$ cat src/rtl/pid_output_limiter_if.sv
// -----------------------------------------------------------------------------
// pid_output_limiter_if
// Sample stream between the PID/transfer-function core and the output limiter.
//   sta       : one-cycle start-of-step pulse (producer -> limiter)
//   in_valid  : din carries a channel sample (producer -> limiter)
//   din       : IEEE-754 single sample (producer -> limiter)
//   y         : clamped sample (limiter -> consumer)
//   out_valid : y, ch_idx and flags are valid (limiter -> consumer)
//   ch_idx    : channel index of y (limiter -> consumer)
//   sat_hi    : sample clamped to the upper limit
//   sat_lo    : sample clamped to the lower limit, or was NaN
//   nan_err   : sticky NaN indicator, cleared only by reset
//   sat_cnt   : saturated-sample count of the last completed step
//   done_sig  : one-cycle pulse with the last sample of a step
// Modports: master = sample producer / result consumer side, slave = limiter.
// -----------------------------------------------------------------------------
interface pid_output_limiter_if #(
  parameter int CH_W = 6
);
  logic            sta;
  logic            in_valid;
  logic [31:0]     din;
  logic [31:0]     y;
  logic            out_valid;
  logic [CH_W-1:0] ch_idx;
  logic            sat_hi;
  logic            sat_lo;
  logic            nan_err;
  logic [15:0]     sat_cnt;
  logic            done_sig;

  modport master (
    output sta, in_valid, din,
    input  y, out_valid, ch_idx, sat_hi, sat_lo, nan_err, sat_cnt, done_sig
  );

  modport slave (
    input  sta, in_valid, din,
    output y, out_valid, ch_idx, sat_hi, sat_lo, nan_err, sat_cnt, done_sig
  );
endinterface

$ cat src/rtl/pid_output_limiter.sv
// -----------------------------------------------------------------------------
// pid_output_limiter
// Clamps the serial stream of IEEE-754 single-precision PID outputs (one per
// wind-turbine channel per solver step) to [LO, HI], tags each sample with its
// channel index, flags saturation / NaN and pulses done_sig with the last
// channel of a step. Two-cycle pipeline, one sample per cycle, bubbles allowed.
// Ports:
//   clk : system clock
//   rst : synchronous active-high reset
//   bus : pid_output_limiter_if.slave (sta/in_valid/din in, results out)
// -----------------------------------------------------------------------------
module pid_output_limiter #(
  parameter int          N_CH = 32,
  parameter int          CH_W = 6,
  parameter logic [31:0] HI   = 32'h3F800000,
  parameter logic [31:0] LO   = 32'hBF800000
) (
  input  logic                 clk,
  input  logic                 rst,
  pid_output_limiter_if.slave  bus
);

  // Monotonic unsigned ordering key for IEEE-754 singles. Both zeros map to the
  // same key so that -0 and +0 compare equal; every other value orders naturally.
  function automatic logic [31:0] f_key(input logic [31:0] b);
    logic [31:0] k;
    if (b[30:0] == 31'd0) begin
      k = 32'h8000_0000;
    end else if (b[31]) begin
      k = ~b;
    end else begin
      k = {1'b1, b[30:0]};
    end
    return k;
  endfunction

  localparam logic [31:0]     KEY_HI  = f_key(HI);
  localparam logic [31:0]     KEY_LO  = f_key(LO);
  localparam logic [CH_W-1:0] LAST_CH = CH_W'(N_CH - 1);

  typedef enum logic [1:0] {
    S_IDLE  = 2'd0,
    S_RUN   = 2'd1,
    S_FLUSH = 2'd2
  } state_t;

  state_t          r_state;
  state_t          w_state_next;
  logic [CH_W-1:0] r_ch_cnt;
  logic [CH_W-1:0] w_ch_next;
  logic [CH_W-1:0] w_cur_ch;
  logic            w_accept;
  logic            w_last;

  // Stage 1
  logic            r_s1_valid;
  logic            r_s1_nan;
  logic            r_s1_last;
  logic [31:0]     r_s1_din;
  logic [31:0]     r_s1_key;
  logic [CH_W-1:0] r_s1_ch;
  logic [31:0]     w_din_key;
  logic            w_din_nan;

  // Stage 2 / outputs
  logic [31:0]     r_y;
  logic            r_out_valid;
  logic [CH_W-1:0] r_ch_idx;
  logic            r_sat_hi;
  logic            r_sat_lo;
  logic            r_nan_err;
  logic            r_done;
  logic [15:0]     r_run_cnt;
  logic [15:0]     r_sat_cnt;

  logic            w_gt_hi;
  logic            w_lt_lo;
  logic            w_sat_hi;
  logic            w_sat_lo;
  logic [31:0]     w_y;
  logic            w_sat_any;
  logic [15:0]     w_run_inc;
  logic            w_done_set;

  // ---------------------------------------------------------------------------
  // Acceptance and channel numbering
  // ---------------------------------------------------------------------------
  // A start pulse opens a step on the same cycle, so a sample arriving together
  // with sta is taken as channel 0 whatever state the FSM is in.
  assign w_accept = bus.in_valid && (bus.sta || (r_state == S_RUN));
  assign w_cur_ch = bus.sta ? '0 : r_ch_cnt;
  assign w_last   = w_accept && (w_cur_ch == LAST_CH);

  // ---------------------------------------------------------------------------
  // FSM
  // ---------------------------------------------------------------------------
  always_ff @(posedge clk) begin
    if (rst) begin
      r_state  <= S_IDLE;
      r_ch_cnt <= '0;
    end else begin
      r_state  <= w_state_next;
      r_ch_cnt <= w_ch_next;
    end
  end

  always_comb begin
    w_state_next = r_state;
    w_ch_next    = r_ch_cnt;

    if (bus.sta) begin
      w_ch_next = '0;
    end
    if (w_accept) begin
      w_ch_next = w_cur_ch + 1'b1;
    end

    case (r_state)
      S_IDLE: begin
        if (bus.sta) begin
          w_state_next = S_RUN;
        end
      end
      S_RUN: begin
        w_state_next = S_RUN;
      end
      S_FLUSH: begin
        // r_done is high on the cycle the last sample is presented.
        if (bus.sta) begin
          w_state_next = S_RUN;
        end else if (r_done) begin
          w_state_next = S_IDLE;
        end
      end
      default: begin
        w_state_next = S_IDLE;
      end
    endcase

    if (w_last) begin
      w_state_next = S_FLUSH;
    end
  end

  // ---------------------------------------------------------------------------
  // Stage 1: ordering key and NaN detect
  // ---------------------------------------------------------------------------
  assign w_din_key = f_key(bus.din);
  assign w_din_nan = (bus.din[30:23] == 8'hFF) && (bus.din[22:0] != 23'd0);

  always_ff @(posedge clk) begin
    if (rst) begin
      r_s1_valid <= 1'b0;
      r_s1_nan   <= 1'b0;
      r_s1_last  <= 1'b0;
      r_s1_din   <= 32'h0;
      r_s1_key   <= 32'h0;
      r_s1_ch    <= '0;
    end else begin
      r_s1_valid <= w_accept;
      if (w_accept) begin
        r_s1_nan  <= w_din_nan;
        r_s1_last <= w_last;
        r_s1_din  <= bus.din;
        r_s1_key  <= w_din_key;
        r_s1_ch   <= w_cur_ch;
      end
    end
  end

  // ---------------------------------------------------------------------------
  // Stage 2: compare / select, counters, outputs
  // ---------------------------------------------------------------------------
  assign w_gt_hi  = r_s1_key > KEY_HI;
  assign w_lt_lo  = r_s1_key < KEY_LO;
  // NaN keys are meaningless, so NaN overrides both compares and goes low.
  assign w_sat_hi = !r_s1_nan && w_gt_hi;
  assign w_sat_lo = r_s1_nan || w_lt_lo;

  always_comb begin
    w_y = r_s1_din;
    if (w_sat_lo) begin
      w_y = LO;
    end else if (w_sat_hi) begin
      w_y = HI;
    end
  end

  assign w_sat_any  = r_s1_valid && (w_sat_hi || w_sat_lo);
  assign w_run_inc  = (w_sat_any && (r_run_cnt != 16'hFFFF)) ? (r_run_cnt + 16'd1) : r_run_cnt;
  // The last-channel tag travels with the sample, so a start pulse arriving
  // while it is still in flight does not cancel the step's completion.
  assign w_done_set = r_s1_valid && r_s1_last;

  always_ff @(posedge clk) begin
    if (rst) begin
      r_y         <= 32'h0;
      r_out_valid <= 1'b0;
      r_ch_idx    <= '0;
      r_sat_hi    <= 1'b0;
      r_sat_lo    <= 1'b0;
      r_nan_err   <= 1'b0;
      r_done      <= 1'b0;
      r_run_cnt   <= 16'h0;
      r_sat_cnt   <= 16'h0;
    end else begin
      r_out_valid <= r_s1_valid;
      r_done      <= w_done_set;
      if (r_s1_valid) begin
        r_y       <= w_y;
        r_ch_idx  <= r_s1_ch;
        r_sat_hi  <= w_sat_hi;
        r_sat_lo  <= w_sat_lo;
        r_nan_err <= r_nan_err | r_s1_nan;
      end
      // Final count includes the last sample's own saturation; a start pulse
      // on the same edge begins the next step from zero.
      if (w_done_set) begin
        r_sat_cnt <= w_run_inc;
      end
      r_run_cnt <= bus.sta ? 16'h0 : w_run_inc;
    end
  end

  assign bus.y         = r_y;
  assign bus.out_valid = r_out_valid;
  assign bus.ch_idx    = r_ch_idx;
  assign bus.sat_hi    = r_sat_hi;
  assign bus.sat_lo    = r_sat_lo;
  assign bus.nan_err   = r_nan_err;
  assign bus.sat_cnt   = r_sat_cnt;
  assign bus.done_sig  = r_done;

endmodule

$ cat src/flat_wrapper.sv
// flat-port wrapper written by rule: the top's interface ports become plain ports
module pid_output_limiter_flat 
#(
  parameter int          N_CH = 32,
  parameter int          CH_W = 6,
  parameter logic [31:0] HI   = 32'h3F800000,
  parameter logic [31:0] LO   = 32'hBF800000
)
  (clk, rst, bus_sta, bus_in_valid, bus_din, bus_y, bus_out_valid, bus_ch_idx, bus_sat_hi, bus_sat_lo, bus_nan_err, bus_sat_cnt, bus_done_sig);
  pid_output_limiter_if #(.CH_W(CH_W)) bus_i ();
  input  logic clk;
  input  logic rst;
  input wire logic [$bits(bus_i.sta)-1:0] bus_sta;
  input wire logic [$bits(bus_i.in_valid)-1:0] bus_in_valid;
  input wire logic [$bits(bus_i.din)-1:0] bus_din;
  output wire logic [$bits(bus_i.y)-1:0] bus_y;
  output wire logic [$bits(bus_i.out_valid)-1:0] bus_out_valid;
  output wire logic [$bits(bus_i.ch_idx)-1:0] bus_ch_idx;
  output wire logic [$bits(bus_i.sat_hi)-1:0] bus_sat_hi;
  output wire logic [$bits(bus_i.sat_lo)-1:0] bus_sat_lo;
  output wire logic [$bits(bus_i.nan_err)-1:0] bus_nan_err;
  output wire logic [$bits(bus_i.sat_cnt)-1:0] bus_sat_cnt;
  output wire logic [$bits(bus_i.done_sig)-1:0] bus_done_sig;
  assign bus_i.sta = bus_sta;
  assign bus_i.in_valid = bus_in_valid;
  assign bus_i.din = bus_din;
  assign bus_y = bus_i.y;
  assign bus_out_valid = bus_i.out_valid;
  assign bus_ch_idx = bus_i.ch_idx;
  assign bus_sat_hi = bus_i.sat_hi;
  assign bus_sat_lo = bus_i.sat_lo;
  assign bus_nan_err = bus_i.nan_err;
  assign bus_sat_cnt = bus_i.sat_cnt;
  assign bus_done_sig = bus_i.done_sig;
  pid_output_limiter #(.N_CH(N_CH), .CH_W(CH_W), .HI(HI), .LO(LO)) u_core (.clk(clk), .rst(rst), .bus(bus_i));
endmodule
$ cat config.mk
export PLATFORM = asap7
export DESIGN_NAME = pid_output_limiter_flat
export DESIGN_NICKNAME = d
export VERILOG_FILES = /design/src/rtl/pid_output_limiter_if.sv /design/src/rtl/pid_output_limiter.sv /design/src/flat_wrapper.sv
export SDC_FILE = /design/constraint.sdc
export NUM_CORES = 1
export LEC_CHECK = 0
export BUFFER_PORTS_ARGS = -buffer_cell BUFx2_ASAP7_75t_R
export CAP_MARGIN = 20
export CORE_MARGIN = 1.5
export CORE_UTILIZATION = 59
export CORNER = TC
export DETAILED_ROUTE_END_ITERATION = 8
export PLACE_DENSITY = 0.79
export SLEW_MARGIN = 20
export SYNTH_ARGS = -nofsm -noshare
export SYNTH_HDL_FRONTEND = slang
export SYNTH_SLANG_ARGS = --single-unit
export TNS_END_PERCENT = 5
$ cat constraint.sdc
# times in ps, capacitances in fF
create_clock -name clk -period 410 [get_ports clk]
set_clock_uncertainty 20 [all_clocks]
set_input_delay 61.5 -clock clk [delete_from_list [all_inputs] [get_ports clk]]
set_output_delay 61.5 -clock clk [all_outputs]
set_load 2 [all_outputs]
# --- Word level (Yosys, flattened, before mapping) ---
# Index checks and enable logic that the tools add are counted.
# Widths: inputs -> output; s select.
word_totals:
  register_bits: 156
  output_inout_bits: 59
classes:
  addsub: 2
  order_cmp: 2
  eq_ne: 9
  mux: 12
  bitwise: 2
  reduce_logical: 18
op_table:
  columns: ["op", "count"]
  rows:
  - ["$mux 32", 4]
  - ["$gt 32x32->1 const B", 1]
  - ["$lt 32x31->1 const B", 1]
  - ["$not 32->32", 1]
  - ["$logic_not 31->1", 1]
  - ["$reduce_bool 23->1", 1]
  - ["$add 16x1->16 const B", 1]
  - ["$mux 16", 1]
  - ["$ne 16x16->1 const B", 1]
  - ["$mux 6", 2]
  - ["$eq 8x8->1 const B", 1]
  - ["$mux 2", 4]
  - ["$logic_and 1x1->1", 7]
  - ["$add 6x1->6 const B", 1]
  - ["$eq 6x5->1 const B", 1]
  - ["$ne 3x2->1 const B", 2]
  - ["$pmux 2 s3", 1]
  - ["$ne 4x2->1 const B", 1]
  - ["$reduce_and 2->1", 2]
  - ["$reduce_or 2->1", 2]
  - ["$logic_or 1x1->1", 3]
  - ["$eq 2x1->1 const B", 1]
  - ["$eq 2x2->1 const B", 1]
  - ["$logic_not 2->1", 1]
  - ["other kinds (3)", 3]

# --- Longest topological paths before layout ---
# Gate-level depths: netlist of the first run.
depth:
  word_depth: 6
  mapped_depth: 9

# --- Least setup slack after synthesis of the first run ---
# No wires, ideal clock.
synth_timing:
  path_kind: "reg2reg"
  from: "register u_core.r_run_cnt[3]"
  to: "register u_core.r_sat_cnt[11], in the netlist u_core.bus.sat_cnt[11]"
  setup_ps: 20.4
  arrival_ps: 341.6
  setup_slack_ps: 28.0
  path_stages_with_launch: 10
  path_buffers: 2
  path_cell_list: "DFFHQNx1 -> OR5x1 -> BUFx3 -> OR4x1 -> OR4x1 -> AND2x2 -> OA21x2 -> BUFx6f -> NAND2x1 -> AO221x1"
synth_via:
  elab_chain_len: 3
synth_lines:
  columns: ["item", "line", "rtl"]
  rows:
  - ["from (decl)", "pid_output_limiter.sv:73", "logic [15:0] r_run_cnt;"]
  - ["from (signal assigned)", "pid_output_limiter.sv:221", "r_run_cnt <= bus.sta ? 16'h0 : w_run_inc;"]
  - ["branches (longest 2 deep; another with $add 16x1->16)", null, null]
  - ["$mux 16 (*)", "pid_output_limiter.sv:190", "assign w_run_inc = (w_sat_any && (r_run_cnt != 16'hFFFF)) ? (r_run_cnt + 16'd1) : r_run_cnt;"]
  - ["to (signal assigned)", "pid_output_limiter.sv:219", "r_sat_cnt <= w_run_inc;"]
  - ["to (decl)", "pid_output_limiter.sv:74", "logic [15:0] r_sat_cnt;"]
# Every way passes the cells marked *.
# A chain may end at the register's enable or synchronous reset.

# --- Worst setup path after layout of the first run ---
layout_timing:
  from: "register u_core.r_run_cnt[2]"
  to: "register u_core.r_sat_cnt[3], in the netlist u_core.bus.sat_cnt[3]"
# The elaborated chain is that of the path after synthesis.

==> results of run 1 <==
## worst register-to-register path, stage delays in order, from the launching register on
cell and delay [ps]:
DFFHQNx1 64, OR5x1 56, OR4x1 53, OR4x1 42, AND2x2 23, OA21x2 19
BUFx6f 26, AND5x1 49, AO221x1 30
## synthesized netlist by cell type (all sizes together) (2+ instances only)
library cell / instances / share of area [%]
AND2: 34 / 2.8
AND3: 19 / 1.6
AND4: 9 / 0.86
AND5: 14 / 1.5
AO21: 11 / 0.91
AO211: 2 / 0.44
AO221: 8 / 1.1
AO32: 4 / 0.44
AOI21: 33 / 3.6
AOI211: 7 / 1.2
AOI221: 7 / 1.3
BUF: 61 / 4.4
DFFHQN: 156 / 43
INV: 89 / 3.7
NAND2: 51 / 4.2
NOR2: 28 / 2.3
OA21: 12 / 1.2
OA211: 44 / 4.8
OAI21: 10 / 1.1
OAI22: 31 / 4.3
OR2: 32 / 2.6
OR3: 64 / 5.3
OR4: 16 / 1.5
OR5: 10 / 1.1
XNOR2: 32 / 4.8
## path summary, 6_finish.rpt
| kind | to | slack [ps] | startpoint |
|---|---|---|---|
| worst max register to register | u_core.bus.sat_cnt[3] | 20 | u_core.r_run_cnt[2] |
| worst min register to register | u_core.r_s1_key[24] | 35 | u_core.r_s1_key[24] |
| worst max-delay path | u_core.bus.sat_cnt[3] | 20 | u_core.r_run_cnt[2] |
| worst min-delay path | u_core.r_s1_key[28] | 9 | bus_din[28] |
## per-layer routing
layer / share of wire [%] / wire [µm] / vias to the layer above / track usage [%]
M7: 0 / 0 / - / 0
M6: 0 / 0 / 0 / 0
M5: 4.0 / 88 / 0 / 2.985
M4: 9.3 / 202 / 86 / 2.766
M3: 47 / 1029 / 459 / 19.04
M2: 39 / 853 / 4127 / 23.81
M1: - / - / 2912 / -
## power by group through the flow
stage               clock network, µW  registers, µW  logic, µW
global placement                    0            507        114
global route                      472            493        127
CTS                               458            493        121
floorplan                           0            505       97.0
finish                            457            493        121
detailed placement                  0            507        115
## layout make-up
cell class                      count  area, µm²  share of cell area, %
Tap cell                           98      2.858                  2.347
Clock inverter                      7      1.137                 0.9341
Clock buffer                       25      5.176                  4.251
Timing Repair Buffer              142      10.96                  9.006
Multi-Input combinational cell    479      52.20                  42.87
Sequential cell                   156      45.49                  37.37
Inverter                           89      3.922                  3.222
## stage by stage
| stage | total power, µW | cells | area (µm²) |
|---|---|---|---|
| 5_1_grt | 1092 | 996 | 121.7 |
| 3_5_place_dp | 622.6 | 933 | 113.2 |
| 6_report | 1071 | 996 | 121.7 |
| 3_3_place_gp | 621.0 | 933 | 113.2 |
| 4_1_cts | 1072 | 996 | 121.7 |
| 2_1_floorplan | 601.9 | 785 | 106.3 |
## cells by family after synthesis
logic type	count (synthesis)	synth area share, %
buffers and inverters	150	8.081
DFF	156	42.80
xor gates and xnor gates	33	4.980
and+or+nand+nor	277	23.80
AOI/OAI and AO/OA	169	20.33
## state kept, by name, indices dropped and copies added, names as in the netlist
| signal | count |
|---|---|
| u_core.bus.sat_hi | 1 |
| u_core.r_s1_nan | 1 |
| u_core.r_s1_ch | 6 |
| u_core.bus.ch_idx | 6 |
| u_core.r_s1_key | 32 |
| u_core.bus.sat_cnt | 16 |
| u_core.r_s1_last | 1 |
| u_core.bus.sat_lo | 1 |
| u_core.bus.out_valid | 1 |
| u_core.bus.nan_err | 1 |
| u_core.bus.y | 32 |
| u_core.bus.done_sig | 1 |
| u_core.r_run_cnt | 16 |
| u_core.r_s1_din | 32 |
| u_core.r_s1_valid | 1 |
| u_core.r_ch_cnt | 6 |
| u_core.r_state | 2 |
## what timing repair did
action                                 CTS  global route
hold buffers                            31             0
setup endpoints to repair                0             0
endpoints found under the hold margin   38             0
setup buffers                            0             0
==> results.yml, run 1 <==
outcome:
  status: "finished, final reports clean"
sta:
  finalSetupTns_ps: 0
  postLayoutSetupSlackWorst_ps: 20.00
  post-route-period-util_pct: 95.12
  worstMarginPinSlew_ps: 210.8
  fmax_ghz: 2.564
  maxSlewHeadroom_pct: 34.14
  setup_violations: 0
  hold_ws_ps: 8.886
  min_period_ps: 390.0
  slew_viol_final: 0
  hold_violations: 0
  rsz0062_at_grt: "false"
route:
  ant_nets: 0
  remaining_drc_errors: 0
  wl_um: 2175
  drt_iter0_drc: 181
  via_per_inst: 7.614
  wire_per_inst_um: 2.184
  vias: 7584
  dr.pass1.iters: 4
die:
  dieArea_um2: 269.6
  start_util_pct: 59.98
  core_area_um2: 177.2
  die_h_um: 16.42
  die_w_um: 16.42
  num_rows: 49
  io_pins: 95
logic_synthesis:
  async_reset_ff_share_pct: 0
  synth_area_um2: 106.3
  ys_seq_area_share_pct: 42.80
  syn_inst: 785
  syn_nets: 821
  syn_avg_cell_area_um2: 0.1354
  ys_warn_count: 1
  synthDistinctLibCells: 28
  synth_seq_cells: 156
  synth_ff_type: "DFFHQNx1"
global_route:
  grt_overflow: 0
  grt_pass1_vias: 7042
  track_usage_pct: 9.946
  grt_first_pass_wirelength_um: 3502
  grt_max_degree: 75
setup_path:
  critPathMaxFanout: 30
  critical_path.endpoint_type: "flop"
  crit_type: "reg2reg"
  cp-start-kind: "flop"
  required_ps: 466
  cpMostUsedCell: "OR4x1"
  cp_num_cells: 8
  rr_worst_depth: 8
  crit_family: "simple AND/OR/NAND/NOR gates"
  crit_slowest_cell: "DFFHQNx1"
  worst-path-buf-inv: 1
  crit_arrival_ps: 446
  crit_chain: "OR5x1, OR4x1, OR4x1, AND2x2, OA21x2, BUFx6f, AND5x1, AO221x1"
  cpPeakStageDelay_ps: 64
place:
  gp_congestion: 0.5529
  post-place-ws_ps: 32.05
  port-buffer-count: 94
  hpwlAfterDp_um: 1498
pwr:
  share_comb_of_total_power_pct: 11.3
  intPower_uw: 807.3
  power_density_nw_per_um2: 8799
  p_sw_share_pct: 24.62
  clkPwrFrac_pct: 42.7
  pwr-share-seq_pct: 46.0
  power.leakage_uw: 0.1096
  peakVddDrop_mv: 4.204
  switchingPower_uw: 263.8
clock_network:
  ctsResizeCount: 0
  cts_buffers: 17
  clkLatencyLatePin_ps: 86
  clk_pin_slew_ps: 16
  root_buffer: "BUFx4"
  ctsHtreeMaxLevel: 4
  cts_tree: "done"
  clock_sinks: 156
  clock_path_buffers: 2
finish:
  antenna_cells: 0
  drive_gt1_share_pct: 37.08
  fillers: 851
  mostFrequentLayoutCell: "DFFHQNx1"
  fin_util_pct: 68.71
  fin_nets: 921
  mostFrequentLayoutCells: "DFFHQNx1 (156), BUFx2 (126), INVx1 (87)"
  synthToLayoutAreaGrowth_pct: 14.56
worst_hold_path:
  hp-class: "in2reg"
  whs_path_depth: 4
flow_run:
  maxCapViolCount: 0
(Power assumes the default switching activity.)
==> inputs of run 2 (changes only) <==
--- a/config.mk
+++ b/config.mk
@@ -7,7 +7,7 @@
 export LEC_CHECK = 0
 export BUFFER_PORTS_ARGS = -buffer_cell BUFx2_ASAP7_75t_R
 export CAP_MARGIN = 20
-export CORE_MARGIN = 1.5
+export CORE_MARGIN = 1
 export CORE_UTILIZATION = 59
 export CORNER = TC
 export DETAILED_ROUTE_END_ITERATION = 8
==> constraint.sdc (replaced) <==
# times in ps, capacitances in fF
create_clock -name clk -period 440 [get_ports clk]
set_clock_uncertainty 20 [all_clocks]
set_input_delay 66 -clock clk [delete_from_list [all_inputs] [get_ports clk]]
set_output_delay 66 -clock clk [all_outputs]
set_load 2 [all_outputs]
==> run 2 against run 1 <==
Compared with the run above:
- clock-buffer cell count decreased by 6
- combinational power decreased by 7%
- setup slack got worse by 2.5 ps
- utilization about the same
- flip-flop and latch count unchanged
- design area about the same
- worst hold slack got worse by 5.0 ps
- register-to-register slack got worse by 3 ps
- critical path depth decreased by 1
- die area decreased by 12%
- largest power group unchanged
- highest routed layer unchanged
==> results.yml, run 2 (synthesis results as in run 1) <==
finish:
  mostFrequentLayoutCell: "DFFHQNx1"
  mostFrequentLayoutCells: "DFFHQNx1 (156), BUFx2 (124), INVx1 (87)"
  fin_nets: 915
  finalNonFillerCells: 990
  drive_gt1_share_pct: 36.66
  fillers: 845
  synthToLayoutAreaGrowth_pct: 14.60
  antenna_cells: 0
setup_path:
  critical_path.endpoint_type: "flop"
  crit_type: "reg2reg"
  crit_arrival_ps: 480
  critPathMaxFanout: 30
  required_ps: 497
  cp-start-kind: "flop"
die:
  core_area_um2: 177.2
  die_h_um: 15.42
  die_w_um: 15.42
  dieArea_um2: 237.8
  start_util_pct: 59.98
  num_rows: 49
  io_pins: 95
sta:
  maxSlewHeadroom_pct: 45.58
  slew_viol_final: 0
  hold_violations: 0
  setup_violations: 0
  postLayoutSetupSlackWorst_ps: 17.47
  min_period_ps: 422.5
  fmax_ghz: 2.367
  hold_ws_ps: 3.864
  post-route-period-util_pct: 96.03
  rsz0062_at_grt: "false"
  finalSetupTns_ps: 0
  worstMarginPinSlew_ps: 174.2
route:
  wire_per_inst_um: 2.112
  ant_nets: 0
  drt_iter0_drc: 199
  wl_um: 2091
  remaining_drc_errors: 0
  routed-wl-m4_um: 200
  dr.pass1.iters: 4
  wl_m3_um: 1007
  via_per_inst: 7.484
  wirelength_m2_um: 826
  vias: 7409
  topRoutingLayerUsed: "M5"
clock_network:
  clk_pin_slew_ps: 17
  cts_buffers: 17
  clock_path_buffers: 2
  clkLatencyLatePin_ps: 86
  ctsHtreeMaxLevel: 4
  root_buffer: "BUFx4"
  cts_tree: "done"
  clock_sinks: 156
place:
  gp_congestion: 0.5601
  hpwlAfterDp_um: 1421
  port-buffer-count: 94
  post-place-ws_ps: 25.62
  dp_cells: 927
pwr:
  peakVddDrop_mv: 3.197
  power.leakage_uw: 0.1080
  power_density_nw_per_um2: 8072
outcome:
  status: "finished, final reports clean"
global_route:
  grt_max_degree: 96
  grt_pass1_vias: 6940
  grt_first_pass_wirelength_um: 3418
  grt_overflow: 0
  track_usage_pct: 10.75
worst_hold_path:
  hp-class: "in2reg"
flow_run:
  maxCapViolCount: 0
==> run 2: cell count changes in the layout (fill, tap and decap cells not counted), sizes merged <==
cell / previous run / this run
CKINVDC: 2 / 6
INV: 94 / 96
BUF: 167 / 155
==> run 2: per-stage QoR <==
step / instance area [µm²] / utilization [%] / total power [µW]
global route: 121.8 / 68.74 / 1002
global placement: 112.6 / 63.58 / 577.5
finish: 121.8 / 68.74 / 983.1
CTS: 121.8 / 68.74 / 984.3
detailed placement: 112.6 / 63.58 / 578.9
floorplan: 106.3 / - / 560.9
==> run 2: routing by layer <==
| layer | GRT usage (%) | up-vias |
|---|---|---|
| M4 | 2.788 | 79 |
| M2 | 26.34 | 3995 |
| M1 | - | 2900 |
| M7 | 0 | - |
| M5 | 2.779 | 0 |
| M6 | 0 | 0 |
| M3 | 20.56 | 435 |
==> run 2: cell type report <==
| cell class | count | area [µm²] | share of cell area [%] |
|---|---|---|---|
| multi-input combinational | 479 | 52.20 | 42.86 |
| sequential | 156 | 45.49 | 37.35 |
| timing repair buffer | 136 | 10.44 | 8.572 |
| clock buffer | 19 | 4.243 | 3.484 |
| inverter | 89 | 3.922 | 3.220 |
| tap | 98 | 2.858 | 2.346 |
| clock inverter | 13 | 2.639 | 2.167 |
==> run 2: worst paths after layout <==
check,startpoint,endpoint,slack [ps],cells past startpoint
min reg2reg,u_core.r_s1_din[26],u_core.bus.y[26],35,1
max reg2reg,u_core.r_run_cnt[3],u_core.bus.sat_cnt[1],17,7
min,bus_in_valid,u_core.r_ch_cnt[1],4,4
max,u_core.r_run_cnt[3],u_core.bus.sat_cnt[1],17,7
==> run 2: critical path, stage by stage, from the launching register on <==
cell and delay [ps]:
DFFHQNx1 69, OR5x1 58, OR4x1 53, OR4x1 42
AND2x2 23, OA21x2 55, AND5x1 52, AO221x1 30
==> run 2: what timing repair did <==
item / 4_1_cts / 5_1_grt
setup buffers: 0 / 0
hold buffers: 31 / 0
gates resized for setup: 0 / 0
endpoints found under the hold margin: 38 / 0
==> run 2: power breakdown <==
part / switching, µW / leakage [µW] / internal, µW / total [µW]
sequential: 14.7 / 0.0346 / 444 / 459
combinational: 57.7 / 0.0652 / 54.3 / 112
clock: 189 / 0.00819 / 223 / 413
==> inputs of run 3 (changes only) <==
--- a/config.mk
+++ b/config.mk
@@ -7,7 +7,7 @@
 export LEC_CHECK = 0
 export BUFFER_PORTS_ARGS = -buffer_cell BUFx2_ASAP7_75t_R
 export CAP_MARGIN = 20
-export CORE_MARGIN = 1
+export CORE_MARGIN = 0.75
 export CORE_UTILIZATION = 59
 export CORNER = TC
 export DETAILED_ROUTE_END_ITERATION = 8
==> run 3 against run 2 <==
Compared with the run above:
- die area shrank 6.4%
- largest power group unchanged
- utilization shrank 0.88 points
- critical path depth is the same
- via count grew 0.36%
- sequential share of layout area grew 0.48 points
- sequential power is essentially flat
- flip-flop and latch count is the same
- critical path type unchanged
- combinational power is essentially flat
- design area shrank 1.3%
- first-iteration DRC count shrank 23%
- clock power shrank 4%
==> results.yml, run 3 (synthesis results as in run 1) <==
die:
  dieArea_um2: 222.6
  start_util_pct: 59.98
  die_h_um: 14.92
  core_area_um2: 177.2
  die_w_um: 14.92
  io_pins: 95
  num_rows: 49
route:
  vias: 7436
  wl_m3_um: 935
  wire_per_inst_um: 2.037
  ant_nets: 0
  drt_iter0_drc: 153
  wirelength_m2_um: 813
  via_per_inst: 7.496
  dr.pass1.iters: 4
  remaining_drc_errors: 0
  wl_um: 2021
  routed-wl-m4_um: 211
clock_network:
  cts_buffers: 17
  root_buffer: "BUFx4"
  cts_tree: "done"
  clock_sinks: 156
  ctsResizeCount: 0
  post-cts-setup-buffers: 0
  clkLatencyLatePin_ps: 84
  ctsHtreeMaxLevel: 4
  clk_pin_slew_ps: 16
  clock_path_buffers: 2
setup_path:
  crit_arrival_ps: 469
  crit_family: "simple AND/OR/NAND/NOR gates"
  cp-start-kind: "flop"
  worst-path-buf-inv: 0
  crit_slowest_cell: "DFFHQNx1"
  critPathMaxFanout: 30
  cpPeakStageDelay_ps: 68
  cpMostUsedCell: "OR4x1"
  crit_type: "reg2reg"
  critical_path.endpoint_type: "flop"
  required_ps: 496
  crit_chain: "OR5x1, OR4x1, OR4x1, AND2x2, OA21x2, AND5x1, AO221x1"
pwr:
  pwr-share-seq_pct: 47.6
  share_comb_of_total_power_pct: 11.5
  switchingPower_uw: 241.9
  power.leakage_uw: 0.1072
  p_sw_share_pct: 25.03
  peakVddDrop_mv: 3.248
  power_density_nw_per_um2: 8037
  intPower_uw: 724.3
  clkPwrFrac_pct: 40.9
  finalPower_uw: 966.3
global_route:
  grt_max_degree: 75
  grt_pass1_vias: 6859
  grt_overflow: 0
  grt_first_pass_wirelength_um: 3324
  track_usage_pct: 11.21
finish:
  mostFrequentLayoutCells: "DFFHQNx1 (156), BUFx2 (124), INVx1 (87)"
  stdcell_area_um2: 120.2
  mostFrequentLayoutCell: "DFFHQNx1"
  drive_gt1_share_pct: 36.80
  fillers: 872
  antenna_cells: 0
  synthToLayoutAreaGrowth_pct: 13.13
  fin_nets: 917
sta:
  setup_violations: 0
  post-route-period-util_pct: 93.87
  worstMarginPinSlew_ps: 189.2
  rsz0062_at_grt: "false"
  fmax_ghz: 2.421
  maxSlewHeadroom_pct: 40.88
  min_period_ps: 413.0
  finalSetupTns_ps: 0
  slew_viol_final: 0
  hold_violations: 0
place:
  gp_congestion: 0.5669
  hpwlAfterDp_um: 1420
  place_area_um2: 112.5
  port-buffer-count: 94
flow_run:
  maxCapViolCount: 0
worst_hold_path:
  hp-class: "in2reg"
outcome:
  status: "finished, final reports clean"
-- run 3: worst paths after layout --
path / from / end / slack (ps) / cells past startpoint
max: u_core.r_run_cnt[3] / u_core.bus.sat_cnt[1] / 27 / 7
min: bus_din[27] / u_core.r_s1_key[27] / 14 / 4
max reg2reg: u_core.r_run_cnt[3] / u_core.bus.sat_cnt[1] / 27 / 7
min reg2reg: u_core.r_s1_key[26] / u_core.r_s1_key[26] / 35 / 1
-- run 3: power groups by stage --
stage	sequential (µW)	combinational (µW)	clock [µW]
after floorplan	471	90.3	0
after global placement	473	105	0
after detailed placement	473	106	0
after CTS	460	110	397
after global routing	460	117	410
final	460	111	395
-- run 3: metal layers --
layer	vias to the layer above	GRT usage, %	share of wire [%]
M7	-	0	0
M6	0	0	0
M5	0	3.051	3.0
M4	77	2.607	10
M3	483	20.83	46
M2	3972	28.42	40
M1	2904	-	-
-- run 3: cell type report --
type,count,area (µm²),share of cell area [%]
Multi-Input combinational cell,479,52.20,43.41
Inverter,89,3.922,3.262
Timing Repair Buffer,138,10.32,8.586
Tap cell,98,2.858,2.377
Clock buffer,22,4.534,3.772
Clock inverter,10,0.9040,0.7519
Sequential cell,156,45.49,37.84
-- run 3: what timing repair did --
item,CTS,global route
setup endpoints to repair,0,0
hold endpoints to repair,32,6
hold buffers,26,5
-- run 3: worst register-to-register path: stages (launching register included) --
cell and delay [ps]:
DFFHQNx1 68, OR5x1 57, OR4x1 53, OR4x1 43
AND2x2 23, OA21x2 57, AND5x1 54, AO221x1 31
-- run 3: per-stage QoR --
stage               util (%)  worst slack, ps  cells  hold WS, ps
floorplan                  -            58.00    785        32.58
global placement       63.51            35.85    929        34.36
detailed placement     63.51            29.49    929        34.83
CTS                    67.65            29.89    987      0.01285
global route           67.86            15.99    992        10.78
finish                 67.86            26.96    992        14.49
